## config.mk

```make
export PLATFORM = asap7
export DESIGN_NAME = alu_cmd_loader
export DESIGN_NICKNAME = d
export VERILOG_FILES = /design/src/rtl/alu_pkg.sv /design/src/rtl/btn_debounce.sv /design/src/rtl/alu_cmd_loader.sv
export SDC_FILE = /design/constraint.sdc
export NUM_CORES = 1
export LEC_CHECK = 0
export BUFFER_PORTS_ARGS = -buffer_cell BUFx4_ASAP7_75t_R
export CORE_MARGIN = 1.5
export CORE_UTILIZATION = 35
export CORNER = TC
export DETAILED_ROUTE_END_ITERATION = 12
export PLACE_DENSITY_LB_ADDON = 0.08
export SYNTH_ARGS = -nofsm -noshare
export SYNTH_HDL_FRONTEND = slang
export SYNTH_SLANG_ARGS = --single-unit
```

## constraint.sdc

```tcl
# times in ps, capacitances in fF
create_clock -name clk -period 710 [get_ports clk]
set_input_delay 106.5 -clock clk [delete_from_list [all_inputs] [get_ports clk]]
set_output_delay 106.5 -clock clk [all_outputs]
set_load 1 [all_outputs]
```

## src/rtl/alu_pkg.sv

```systemverilog
// Shared types and constants for the ALU command loader.
// Opcode encodings match the 4-bit ALU's ctrl input.
package alu_pkg;

  localparam int DATA_W_DEF = 4;
  localparam int CTRL_W_DEF = 3;

  localparam logic [2:0] OP_ADD = 3'b000;
  localparam logic [2:0] OP_SUB = 3'b001;
  localparam logic [2:0] OP_NOT = 3'b010;
  localparam logic [2:0] OP_AND = 3'b011;
  localparam logic [2:0] OP_OR  = 3'b100;
  localparam logic [2:0] OP_XOR = 3'b101;
  localparam logic [2:0] OP_LT  = 3'b110;
  localparam logic [2:0] OP_EQ  = 3'b111;

  typedef enum logic [1:0] {
    S_OP    = 2'd0,
    S_A     = 2'd1,
    S_B     = 2'd2,
    S_ISSUE = 2'd3
  } state_t;

  // Opcodes that take only operand a.
  function automatic logic is_unary(input logic [2:0] op);
    return (op == OP_NOT);
  endfunction

endpackage

```

## src/rtl/btn_debounce.sv

```systemverilog
// Two-flop synchroniser, counter debounce and rising-edge pulse for one button.
// Pulse appears DEB_CYCLES+3 cycles after a clean raw rising edge.
module btn_debounce #(
  parameter int DEB_CYCLES = 250000
) (
  input  logic clk,
  input  logic rst_n,
  input  logic raw,
  output logic pulse
);

  localparam int CNT_W = (DEB_CYCLES > 1) ? $clog2(DEB_CYCLES) : 1;
  localparam logic [CNT_W-1:0] CNT_MAX = CNT_W'(DEB_CYCLES - 1);

  logic             sync1;
  logic             sync2;
  logic             stable;
  logic             stable_d;
  logic [CNT_W-1:0] cnt;

  // Synchronise, debounce, and pulse on the accepted rising edge.
  always_ff @(posedge clk) begin
    if (!rst_n) begin
      sync1    <= 1'b0;
      sync2    <= 1'b0;
      stable   <= 1'b0;
      stable_d <= 1'b0;
      cnt      <= {CNT_W{1'b0}};
      pulse    <= 1'b0;
    end else begin
      sync1    <= raw;
      sync2    <= sync1;
      stable_d <= stable;
      pulse    <= stable & ~stable_d;
      if (sync2 == stable) begin
        cnt <= {CNT_W{1'b0}};
      end else if (cnt == CNT_MAX) begin
        stable <= ~stable;
        cnt    <= {CNT_W{1'b0}};
      end else begin
        cnt <= cnt + {{(CNT_W-1){1'b0}}, 1'b1};
      end
    end
  end

endmodule

```

## src/rtl/alu_cmd_loader.sv

```systemverilog
// Captures ctrl, a, b from switches on debounced enter presses and issues them with valid/ready.
// Optional macro ALU_CMD_UNARY_SKIP_EN: NOT commands skip operand b entry.
module alu_cmd_loader
  import alu_pkg::*;
#(
  parameter int DATA_W     = DATA_W_DEF,
  parameter int CTRL_W     = CTRL_W_DEF,
  parameter int DEB_CYCLES = 250000
) (
  input  logic              clk,
  input  logic              rst_n,
  input  logic [DATA_W-1:0] sw,
  input  logic              btn_enter,
  input  logic              btn_clr,
  output logic [DATA_W-1:0] out_a,
  output logic [DATA_W-1:0] out_b,
  output logic [CTRL_W-1:0] out_ctrl,
  output logic              out_valid,
  input  logic              out_ready,
  output logic [1:0]        stage
);

  state_t state;
  logic   enter_pulse;
  logic   clr_pulse;

  btn_debounce #(.DEB_CYCLES(DEB_CYCLES)) u_enter (
    .clk   (clk),
    .rst_n (rst_n),
    .raw   (btn_enter),
    .pulse (enter_pulse)
  );

  btn_debounce #(.DEB_CYCLES(DEB_CYCLES)) u_clr (
    .clk   (clk),
    .rst_n (rst_n),
    .raw   (btn_clr),
    .pulse (clr_pulse)
  );

  assign stage = state;

  // Command sequencer; clear takes priority over enter and over a pending transfer.
  always_ff @(posedge clk) begin
    if (!rst_n) begin
      state     <= S_OP;
      out_a     <= {DATA_W{1'b0}};
      out_b     <= {DATA_W{1'b0}};
      out_ctrl  <= {CTRL_W{1'b0}};
      out_valid <= 1'b0;
    end else if (clr_pulse) begin
      state     <= S_OP;
      out_a     <= {DATA_W{1'b0}};
      out_b     <= {DATA_W{1'b0}};
      out_ctrl  <= {CTRL_W{1'b0}};
      out_valid <= 1'b0;
    end else begin
      case (state)
        S_OP: begin
          if (enter_pulse) begin
            out_ctrl <= sw[CTRL_W-1:0];
            state    <= S_A;
          end
        end
        S_A: begin
          if (enter_pulse) begin
            out_a <= sw;
`ifdef ALU_CMD_UNARY_SKIP_EN
            if (is_unary(3'(out_ctrl))) begin
              out_b     <= {DATA_W{1'b0}};
              out_valid <= 1'b1;
              state     <= S_ISSUE;
            end else begin
              state <= S_B;
            end
`else
            state <= S_B;
`endif
          end
        end
        S_B: begin
          if (enter_pulse) begin
            out_b     <= sw;
            out_valid <= 1'b1;
            state     <= S_ISSUE;
          end
        end
        S_ISSUE: begin
          // Operands stay frozen; only a completed handshake leaves this state.
          if (out_valid && out_ready) begin
            out_valid <= 1'b0;
            state     <= S_OP;
          end
        end
        default: begin
          out_valid <= 1'b0;
          state     <= S_OP;
        end
      endcase
    end
  end

endmodule

```

==> metrics.md, run 1 <==
| Metric | Value |
|---|---|
| Post-CTS sizing | `0` |
| Simple-Gate Fraction of Synth Area | `30.67%` |
| Hold Path Cell Cnt | `1` |
| Register bit total from synthesis | `60` |
| Final setup TNS | `0 ps` |
| TritonCTS buffer count | `9` |
| Gr ovfl total | `0` |
| Final Worst Setup Slack | `397.1 ps` |
| Wire length per cell | `between 1.5 and 2 um` |
| Number of cells produced by synthesis | `roughly 280` |
| Synth top cells by count | `DFFHQNx1 (60), INVx1 (34), NAND2x1 (27), AND3x1 (21), OR3x1 (19)` |
| Synth Flop Type | `DFFHQNx1` |
| Hold endpoint | `u_enter.pulse` |
| Startpoint Class | `flip-flop` |
| Fraction of the mapped netlist area in adder cells | `0%` |
| Synth top area cells | `DFFHQNx1 (45%), NAND2x1 (6.1%), OA211x2 (5.1%)` |
| CP max stage delay | `76 ps` |
| DP Wirelength | `between 400 and 500 um` |
| Seq/Total Area, Yosys | `44.88%` |
| DRT Wirelength | `615 um` |
| Vias in the first global route | `2,266` |
| Die Wd | `13.55 um` |
| Syn_nets | `292` |
| Worst r2r src | `u_clr.cnt[0]` |
| Fmax | `3196 MHz` |
| Largest family of logic cells by synthesized area | `simple AND/OR/NAND/NOR gates` |
| Outcome | `complete, no violations` |
| DRC | `0` |
| R2R Setup Slk | `397 ps` |
| M2 Wirelength | `279 um` |
| Max_cap viols | `0` |
| CTS tree | `built` |
| Final nets | `313` |
| Largest net degree at the start of global routing | `17` |
| Power density over the cells | `about 4000 mW/mm^2` |
| GPL Wtd Cong | `0.4932` |
| Synth async-reset ratio | `0%` |
| M3 WL | `280 um` |
| Top-count cell post-synth | `DFFHQNx1` |
| Vias | `2,396` |
| DRT iter0 DRCs | `44` |
| Slew margin rel. | `59.20%` |
| Slew @ Worst Pin | `approximately 130 ps` |
| CP max-delay cell | `DFFHQNx1` |
| Pre-CTS WS | `405.9 ps` |
| Share of cells above drive strength 1 | `32.04%` |
| Share of the synthesized area in the top cell type | `44.88%` |
| Core outline area | `108.0 sq um` |
| Top cell by count, worst path | `OR5x1` |
| XOR/XNOR share of the synthesized area | `under 10%` |
| CP max FO | `16` |
| First-pass GRT wire length | `1047 um` |
| Tot GR Track Use | `4.493%` |
| Site row count | `38` |
| Yosys Warn Count | `1` |
| Hold_buf cts | `0` |
| Clock Root Buffer | `BUFx2` |
| Total iterations of the first detailed-routing run | `2` |
| Synth Cell Area | `38.99 sq um` |
| IO Count | `23` |
| Detail Route Antenna Nets | `0` |
| Hold Path Class | `reg -> reg` |
| RSZ-0062 raised after global routing | `false` |
| Die area | `183.7 sq um` |
| Clk Latency, worst-skew pair | `62 ps` |
| Number of buffers added on ports | `22` |
| Worst R2R End | `u_clr.cnt[13]` |
| Area growth syn-to-layout | `13.28%` |
| Critical Path End Type | `flip-flop` |
| Post CTS Setup Buffer Count | `0` |
| Finish-stage setup viols | `0` |
| CTS Sinks | `60` |
| Peak VDD IR | `between 0.002 and 0.0025 V` |
| H-tree Lvls | `3` |
| Classification of the worst setup path | `reg -> reg` |
| Max Clock Skew | `~6 ps` |
| Synth area leader | `DFFHQNx1` |
| Tmin final | `about 310 ps` |
| Unique masters post-synth | `24` |
| Final Slew Violations | `0` |
| Die extent in y | `13.55 um` |
| DR vias/cell | `approximately 6.2` |
| CP required | `just under 800 ps` |
| Compound-cell area share of the yosys netlist | `between 10 and 15%` |
| Critical path, cell by cell | `OR5x1 -> OR5x1 -> OA21x2 -> OA211x2` |
| ANT cells | `0` |
| Reg clk slew, reported paths | `32 ps` |
| Leakage | `~40 nW` |
| Hold_sp | `u_enter.stable_d` |
| Post-route clock period utilization | `44.06%` |
| Worst path arrival time | `between 300 and 400 ps` |
| Starting Density | `36.09%` |
| Wire length on M4 | `35 um` |
| Mapped Avg Cell Area | `0.1378 sq um` |
| Max Root-Sink Buffers | `2` |
| Worst Reg-to-Reg Cells | `4` |
| Fin. Hold Viols | `0` |
[through the flow]
step                hold slack (ps)  cells  total power [mW]  instance area, sq um  utilization, %
finish                        44.51    385            0.1769                 44.16           40.88
global route                  47.45    385            0.1824                 44.16           40.88
CTS                           45.26    385            0.1789                 44.16           40.88
detailed placement            49.25    369            0.1080                 42.50           39.34
global placement              48.94    369            0.1080                 42.50           39.34
floorplan                     48.62    283            0.1066                 38.99               -
[critical path, delay by kind of cell, from the launching register on]
kind,cells,cell delay [ps]
AO/OA/AOI/OAI,2,104
AND/OR/NAND/NOR,2,124
flip-flops,1,76
[cells in the final DEF (no fill, tap or decap), types with 6 or more instances in the layout]
cell,instances
OA211x2,17
NOR2x1,6
NAND2x1,27
OR4x1,12
OAI21x1,16
BUFx2,10
DFFHQNx1,60
BUFx4,22
INVx1,34
AND2x2,13
AND3x1,21
OR3x1,19
OR5x1,9
XOR2x2,6
[state kept, by name, summed over array words and instances (netlist names), 2 cells and up]
name and cells:
u_clr.cnt 18, u_enter.cnt 18, out_a 4, out_b 4, out_ctrl 3, stage 2
[final cells by class]
cell class	count	area, sq um
fill	540	63.88
multi-input combinational	177	19.06
sequential	60	17.50
timing repair buffer	22	2.245
tap	76	2.216
clock buffer	14	1.516
inverter	34	1.487
clock inverter	2	0.1458
[worst max path at each step]
stage / startpoint / endpoint / slack (ps) / depth (start not counted)
floorplan: rst_n / u_enter.cnt[10] / 438 / 5
global placement: u_clr.cnt[0] / u_clr.cnt[14] / 409 / 4
detailed placement: u_clr.cnt[0] / u_clr.cnt[12] / 406 / 4
CTS: u_clr.cnt[0] / u_clr.cnt[12] / 401 / 4
global route: u_clr.cnt[0] / u_clr.cnt[13] / 392 / 4
finish: u_clr.cnt[0] / u_clr.cnt[13] / 397 / 4
[routing by layer]
layer  track usage (%)  vias up  part of all wire, %
M3               7.853       79                   46
M4               2.492       22                  5.7
M1                   -     1014                    -
M7                   0        -                    0
M5               1.527        0                  3.3
M6                   0        0                    0
M2               10.32     1281                   45
[cells by family (layout without fill, tap and decap cells)]
kind of cell	Yosys count	count (layout)
AOI/OAI and AO/OA	43	43
xor gates and xnor gates	9	9
DFF	60	60
buffers and inverters	46	72
and+or+nand+nor	125	125
[where the power goes]
part	switching [mW]	total (mW)	internal, mW	leakage, nW
logic	0.00170	0.00358	0.00186	25.5
clock network	0.0368	0.0735	0.0367	1.96
registers	0.000345	0.0999	0.0995	13.1
total	0.0388	0.177	0.138	40.6
(Power assumes the default switching activity.)
==> run 2, diff against run 1 <==
--- a/config.mk
+++ b/config.mk
@@ -5,6 +5,7 @@
 export SDC_FILE = /design/constraint.sdc
 export NUM_CORES = 1
 export LEC_CHECK = 0
+export ABC_AREA = 1
 export BUFFER_PORTS_ARGS = -buffer_cell BUFx4_ASAP7_75t_R
 export CORE_MARGIN = 1.5
 export CORE_UTILIZATION = 35
==> constraint.sdc (replaced) <==
# times in ps, capacitances in fF
create_clock -name clk -period 310 [get_ports clk]
set_input_delay 46.5 -clock clk [delete_from_list [all_inputs] [get_ports clk]]
set_output_delay 46.5 -clock clk [all_outputs]
set_load 1 [all_outputs]
==> run 2 against run 1 <==
Die area up 14%. Clock power grew to 2.6 times the previous value. Setup slack got worse by 340 ps. Cell count rose by 23%. Largest cell class unchanged. Largest power group unchanged. Highest routed layer unchanged.
==> metrics.md, run 2 <==
| Metric | Value |
|---|---|
| Outcome | `complete, no violations` |
| Die Wd | `14.47 um (+6.8%)` |
| Gr ovfl total | `0 (unchanged)` |
| Area of the multi-input gates | `25.00 sq um (+31%)` |
| Synth area leader | `DFFHQNx1` |
| Inst Count DP | `457 (+24%)` |
| GPL Wtd Cong | `0.5017 (+1.7%)` |
| CTS Sinks | `60 (unchanged)` |
| Fmax | `3899 MHz (+22%)` |
| Max Root-Sink Buffers | `2 (unchanged)` |
| Leakage | `44.60 nW (+9.7%)` |
| Total chip power | `0.4291 mW (+140%)` |
| DRT Wirelength | `699 um (+14%)` |
| Commonest non-fill, non-tap cells in the layout | `DFFHQNx1 (60), NOR2x1 (56), NAND2x1 (54)` |
| Fraction of the mapped netlist area in adder cells | `0% (unchanged)` |
| Finish-stage setup viols | `0 (unchanged)` |
| Max_cap viols | `0 (unchanged)` |
| Synth async-reset ratio | `0% (unchanged)` |
| Slew margin rel. | `74.85% (+16 points)` |
| Unique masters post-synth | `29 (+21%)` |
| Synth top cells by count | `DFFHQNx1 (60), NOR2x1 (56), NAND2x1 (54), INVx1 (50), AND2x2 (16)` |
| RSZ-0062 raised after global routing | `false` |
| Seq. cell area | `17.50 sq um (unchanged)` |
| Number of buffers added on ports | `22 (unchanged)` |
| Compound-cell area share of the yosys netlist | `10.20% (-4.3 points)` |
| Hold Path Class | `in -> reg` |
| First-pass GRT wire length | `1183 um (+13%)` |
| DP Wirelength | `533.4 um (+19%)` |
| TritonCTS buffer count | `9 (unchanged)` |
| Wire length on M4 | `28 um (-20%)` |
| Final Slew Violations | `0 (unchanged)` |
| Largest net degree at the start of global routing | `15 (-2)` |
| Hold_buf cts | `0 (unchanged)` |
| Mapped Avg Cell Area | `0.1286 sq um (-6.6%)` |
| Peak VDD IR | `0.002254 V (+12%)` |
| Critical Path End Type | `flip-flop` |
| Total iterations of the first detailed-routing run | `3 (+1)` |
| Startpoint Class | `flip-flop` |
| Power density over the cells | `8282 mW/mm^2 (+110%)` |
| Final nets | `393 (+26%)` |
| Simple-Gate Fraction of Synth Area | `39.23% (+8.6 points)` |
| Site row count | `42 (+11%)` |
| M3 WL | `308 um (+10%)` |
| Number of cells produced by synthesis | `358 (+27%)` |
| CP max FO | `8 (-8)` |
| Area growth syn-to-layout | `12.54%` |
| Starting Density | `35.47% (-0.62 points)` |
| Register bit total from synthesis | `60 (unchanged)` |
| Die extent in y | `14.47 um (+6.8%)` |
| Clock Root Buffer | `BUFx4` |
| XOR/XNOR share of the synthesized area | `4.877% (+1.2 points)` |
| DRC | `0 (unchanged)` |
| Post-CTS sizing | `0 (unchanged)` |
| Fin. Hold Viols | `0 (unchanged)` |
| Post-route clock period utilization | `82.73% (+39 points)` |
| Post CTS Setup Buffer Count | `0 (unchanged)` |
| DRT iter0 DRCs | `52 (+18%)` |
| Clk Latency, worst-skew pair | `62 ps (about the same)` |
| Detail Route Antenna Nets | `0 (unchanged)` |
| Slew @ Worst Pin | `80.46 ps (-50.08 ps)` |
| Layout Cells excl Fill | `473 (+23%)` |
| DR vias/cell | `5.531 (-11%)` |
| Share of cells above drive strength 1 | `27.25% (-4.8 points)` |
| M2 Wirelength | `339 um (+22%)` |
| Synth top area cells | `DFFHQNx1 (38%), NOR2x1 (11%), NAND2x1 (10%)` |
| Vias | `2,616 (+9.2%)` |
| CTS tree | `built` |
| Synth Cell Area | `46.04 sq um (+18%)` |
| Max Clock Skew | `3.576 ps (-2.422 ps)` |
| Share of the synthesized area in the top cell type | `38.00% (-6.9 points)` |
| Classification of the worst setup path | `reg -> reg` |
| Yosys Warn Count | `1 (unchanged)` |
| Synth Flop Type | `DFFHQNx1` |
| Regs by FF count | `u_clr.cnt: 18 flops, u_enter.cnt: 18 flops` |
| H-tree Lvls | `3 (unchanged)` |
| Largest family of logic cells by synthesized area | `simple AND/OR/NAND/NOR gates` |
| Seq/Total Area, Yosys | `38.00% (-6.9 points)` |
| ANT cells | `0 (unchanged)` |
| Reg clk slew, reported paths | `20 ps (-11 ps)` |
| Tot GR Track Use | `4.432% (-0.062 points)` |
| Worst path arrival time | `306 ps (-67 ps)` |
| Wire length per cell | `1.478 um (-7.5%)` |
| IO Count | `23 (unchanged)` |
| Tmin final | `256.5 ps (-56.39 ps)` |
| Core outline area | `129.8 sq um (+20%)` |
| Syn_nets | `367 (+26%)` |
| Fill count | `651 (+21%)` |
| Die area | `209.4 sq um (+14%)` |
| Final setup TNS | `0 ps (unchanged)` |
| Top-count cell post-synth | `DFFHQNx1` |
| Vias in the first global route | `2,599 (+15%)` |
| Most common cell after layout, fill and taps aside | `DFFHQNx1` |
| Hold_ws | `9.411 ps (-35.10 ps)` |
| CP required | `360 ps (-411 ps)` |
## run 2: per-layer routing
layer	part of all wire [%]	global-route usage [%]
M7	0	0
M6	0	0
M5	3.1	2.222
M4	4.0	1.484
M3	44	7.905
M2	48	10.22
## run 2: cell families after synthesis
| group | Yosys count |
|---|---|
| compound gates | 41 |
| xor+xnor | 14 |
| simple gates | 179 |
| buf+inv | 64 |
| flops | 60 |
## run 2: cell type report
| type | count | share of cell area [%] |
|---|---|---|
| multi-input cells | 234 | 48.26 |
| flip-flops and latches | 60 | 33.76 |
| repair buffers | 26 | 5.008 |
| well taps | 84 | 4.727 |
| inverters | 53 | 4.643 |
| clock buffers | 14 | 3.320 |
| clock inverters | 2 | 0.2814 |
## run 2: where the power goes
group          switching (mW)  internal (mW)  total, mW
registers            0.000645          0.229      0.229
clock network          0.0856          0.104      0.189
logic                 0.00584        0.00445     0.0103
total                  0.0921          0.337      0.429
## run 2: through the flow
stage	setup WS (ps)	utilization (%)	cell area, sq um
final	53.54	39.91	51.82
after detailed placement	50.41	38.48	49.95
after global placement	51.56	38.48	49.95
after floorplan	66.66	-	46.04
after CTS	50.94	39.91	51.82
after global routing	42.54	39.91	51.82
## run 2: final timing paths
path,slack (ps),startpoint,to,cells past startpoint
hold reg to reg,47,u_clr.sync1,u_clr.sync2,1
setup / recovery,54,u_clr.cnt[0],u_clr.cnt[15],6
setup reg to reg,54,u_clr.cnt[0],u_clr.cnt[15],6
hold / removal,9,btn_clr,u_clr.sync1,2
## run 2: critical path, cell delays in order (launching register included)
cell and delay (ps):
DFFHQNx1 64, NOR2x1 34, NAND2x2 39, NOR2x1 30
NAND2x1 26, XNOR2x2 39, NOR2x1 10
==> run 3, diff against run 2 <==
--- a/config.mk
+++ b/config.mk
@@ -5,7 +5,7 @@
 export SDC_FILE = /design/constraint.sdc
 export NUM_CORES = 1
 export LEC_CHECK = 0
-export ABC_AREA = 1
+export ABC_AREA = 0
 export BUFFER_PORTS_ARGS = -buffer_cell BUFx4_ASAP7_75t_R
 export CORE_MARGIN = 1.5
 export CORE_UTILIZATION = 35
==> constraint.sdc (replaced) <==
# times in ps, capacitances in fF
create_clock -name clk -period 210 [get_ports clk]
set_input_delay 31.5 -clock clk [delete_from_list [all_inputs] [get_ports clk]]
set_output_delay 31.5 -clock clk [all_outputs]
set_load 1 [all_outputs]
==> run 3 against run 2 <==
The flow now finishes with violations (negative setup slack). Via count grew 4.8%. Critical path depth shrank 2. Power grew 43%. Sequential power grew 47%. Fmax grew 3.6%. Routed wire length is the same. Utilization grew 9.9 points. Clock power grew 37%. Critical path type unchanged. Critical endpoint is now u_clr.cnt[14].
==> metrics.md, run 3 (synthesis results as in run 1) <==
| Metric | Value |
|---|---|
| Outcome | `finished, violations left` |
| Failing checks | `negative setup slack` |
| Core outline area | `108.0 sq um (-17%)` |
| Peak VDD IR | `0.004779 V (+110%)` |
| Die area | `183.7 sq um (-12%)` |
| H-tree Lvls | `3 (unchanged)` |
| Hold Path Class | `in -> reg` |
| Inst Count DP | `437 (-4.4%)` |
| M2 Wirelength | `313 um (-7.7%)` |
| Hold endpoint | `u_enter.sync1` |
| CP required | `268 ps (-92 ps)` |
| First-pass GRT wire length | `1169 um (-1.2%)` |
| R2R Setup Slk | `-38 ps (-91 ps)` |
| DRT iter0 DRCs | `44 (-15%)` |
| Most common cell after layout, fill and taps aside | `BUFx3` |
| Critical Path End Type | `flip-flop` |
| Total iterations of the first detailed-routing run | `2 (-1)` |
| Reg clk slew, reported paths | `32 ps (+12 ps)` |
| Startpoint Class | `flip-flop` |
| Site row count | `38 (-9.5%)` |
| Leakage | `62.98 nW (+41%)` |
| Power density over the cells | `11,410 mW/mm^2 (+38%)` |
| GPL Wtd Cong | `0.5115 (+2.0%)` |
| Worst Reg-to-Reg Cells | `4 (-2)` |
| Classification of the worst setup path | `reg -> reg` |
| CTS tree | `built` |
| DP Wirelength | `506.1 um (-5.1%)` |
| Final nets | `406 (+3.3%)` |
| Layout Cells excl Fill | `478 (+1.1%)` |
| Max Clock Skew | `6.321 ps (+2.744 ps)` |
| Hold_sp | `btn_enter` |
| ANT cells | `0 (unchanged)` |
| M3 WL | `332 um (+7.8%)` |
| Max_cap viols | `0 (unchanged)` |
| Final Core Density | `49.78% (+9.9 points)` |
| Die extent in y | `13.55 um (-6.3%)` |
| CP max FO | `8 (unchanged)` |
| Worst r2r src | `u_clr.cnt[2]` |
| Regs by FF count | `u_clr.cnt: 18 flops, u_enter.cnt: 18 flops` |
| Starting Density | `36.09% (+0.62 points)` |
| Final Slew Violations | `0 (unchanged)` |
| Wire length on M4 | `30 um (+7.1%)` |
| Hold Path Cell Cnt | `3 (+1)` |
| Vias | `2,742 (+4.8%)` |
| Commonest non-fill, non-tap cells in the layout | `BUFx3 (71), DFFHQNx1 (60), INVx1 (31)` |
| Tmin final | `247.6 ps (-8.885 ps)` |
| Tot GR Track Use | `4.892% (+0.46 points)` |
| Pre-CTS WS | `-39.90 ps (-90.31 ps)` |
| Clock Root Buffer | `BUFx2` |
| Max Root-Sink Buffers | `2 (unchanged)` |
| Area growth syn-to-layout | `37.96%` |
| DRT Wirelength | `699 um (unchanged)` |
| Vias in the first global route | `2,734 (+5.2%)` |
| RSZ-0062 raised after global routing | `true` |
| IO Count | `23 (unchanged)` |
| Clk Latency, worst-skew pair | `63 ps (about the same)` |
| Slew margin rel. | `84.49% (+9.6 points)` |
| Largest net degree at the start of global routing | `15 (unchanged)` |
| Worst R2R End | `u_clr.cnt[14]` |
| Die Wd | `13.55 um (-6.3%)` |
| Gr ovfl total | `0 (unchanged)` |
| Final Worst Setup Slack | `-37.58 ps (-91.12 ps)` |
| Slew @ Worst Pin | `49.64 ps (-30.82 ps)` |
| Detail Route Antenna Nets | `0 (unchanged)` |
| TritonCTS buffer count | `9 (unchanged)` |
| CTS Sinks | `60 (unchanged)` |
| Fmax | `4039 MHz (+3.6%)` |
| Fin. Hold Viols | `0 (unchanged)` |
| Final setup TNS | `-818.5 ps (-818.5 ps)` |
| Number of buffers added on ports | `22 (unchanged)` |
| Wire length per cell | `1.462 um (-1.0%)` |
| DRC | `0 (unchanged)` |
| Post-route clock period utilization | `117.9% (+35 points)` |
| Worst path arrival time | `305 ps (about the same)` |
| Share of cells above drive strength 1 | `49.75% (+23 points)` |
| DR vias/cell | `5.736 (+3.7%)` |
| Finish-stage setup viols | `34 (+34)` |
==> run 3: what timing repair did <==
| item | CTS | global route |
|---|---|---|
| gates cloned | 0 | 1 |
| hold endpoints to repair | 4 | 10 |
| hold buffers | 3 | 4 |
| setup endpoints to repair | 35 | 43 |
| setup buffers | 11 | 6 |
| pin swaps | 25 | 13 |
| gates resized for setup | 10 | 8 |
==> run 3: area by class of cell <==
| cell class | instances | area [sq um] |
|---|---|---|
| Clock buffer | 14 | 1.560 |
| Clock inverter | 2 | 0.1458 |
| Fill cell | 567 | 54.25 |
| Inverter | 34 | 1.531 |
| Multi-Input combinational cell | 178 | 19.62 |
| Sequential cell | 60 | 17.50 |
| Tap cell | 76 | 2.216 |
| Timing Repair Buffer | 114 | 11.21 |
==> run 3: per-layer routing <==
| layer | global-route usage, % | part of all wire [%] |
|---|---|---|
| M2 | 10.69 | 45 |
| M3 | 9.476 | 47 |
| M4 | 2.121 | 4.3 |
| M5 | 1.617 | 3.3 |
| M6 | 0 | 0 |
| M7 | 0 | 0 |
==> run 3: how the worst max path moves through the flow <==
stage | endpoint | from | slack [ps]
floorplan | u_clr.cnt[0] | u_clr.cnt[0] | -59
CTS | u_clr.cnt[13] | u_clr.cnt[7] | -41
finish | u_clr.cnt[14] | u_clr.cnt[2] | -38
global route | u_clr.cnt[13] | u_clr.cnt[0] | -43
detailed placement | u_clr.stable | u_clr.cnt[3] | -40
global placement | u_clr.stable | u_clr.cnt[0] | -38
==> run 3: worst max-delay path, cell delays in order, from the launching register on <==
cell and delay [ps]:
DFFHQNx1 59, OR5x1 55, OR5x1 46, OA21x2 39, OA211x2 42
==> run 3: per-stage QoR <==
| step | cell area (sq um) | power, mW | hold slack [ps] |
|---|---|---|---|
| finish | 53.79 | 0.6136 | 8.235 |
| global route | 53.79 | 0.6303 | 2.238 |
| CTS | 52.63 | 0.6178 | 1.737 |
| detailed placement | 49.41 | 0.3690 | 49.40 |
| global placement | 49.41 | 0.3690 | 49.16 |
| floorplan | 39.83 | 0.3607 | 37.55 |
==> run 3: power by group <==
part | switching (mW) | internal [mW]
clock network | 0.126 | 0.131
registers | 0.000711 | 0.336
logic | 0.00765 | 0.0112
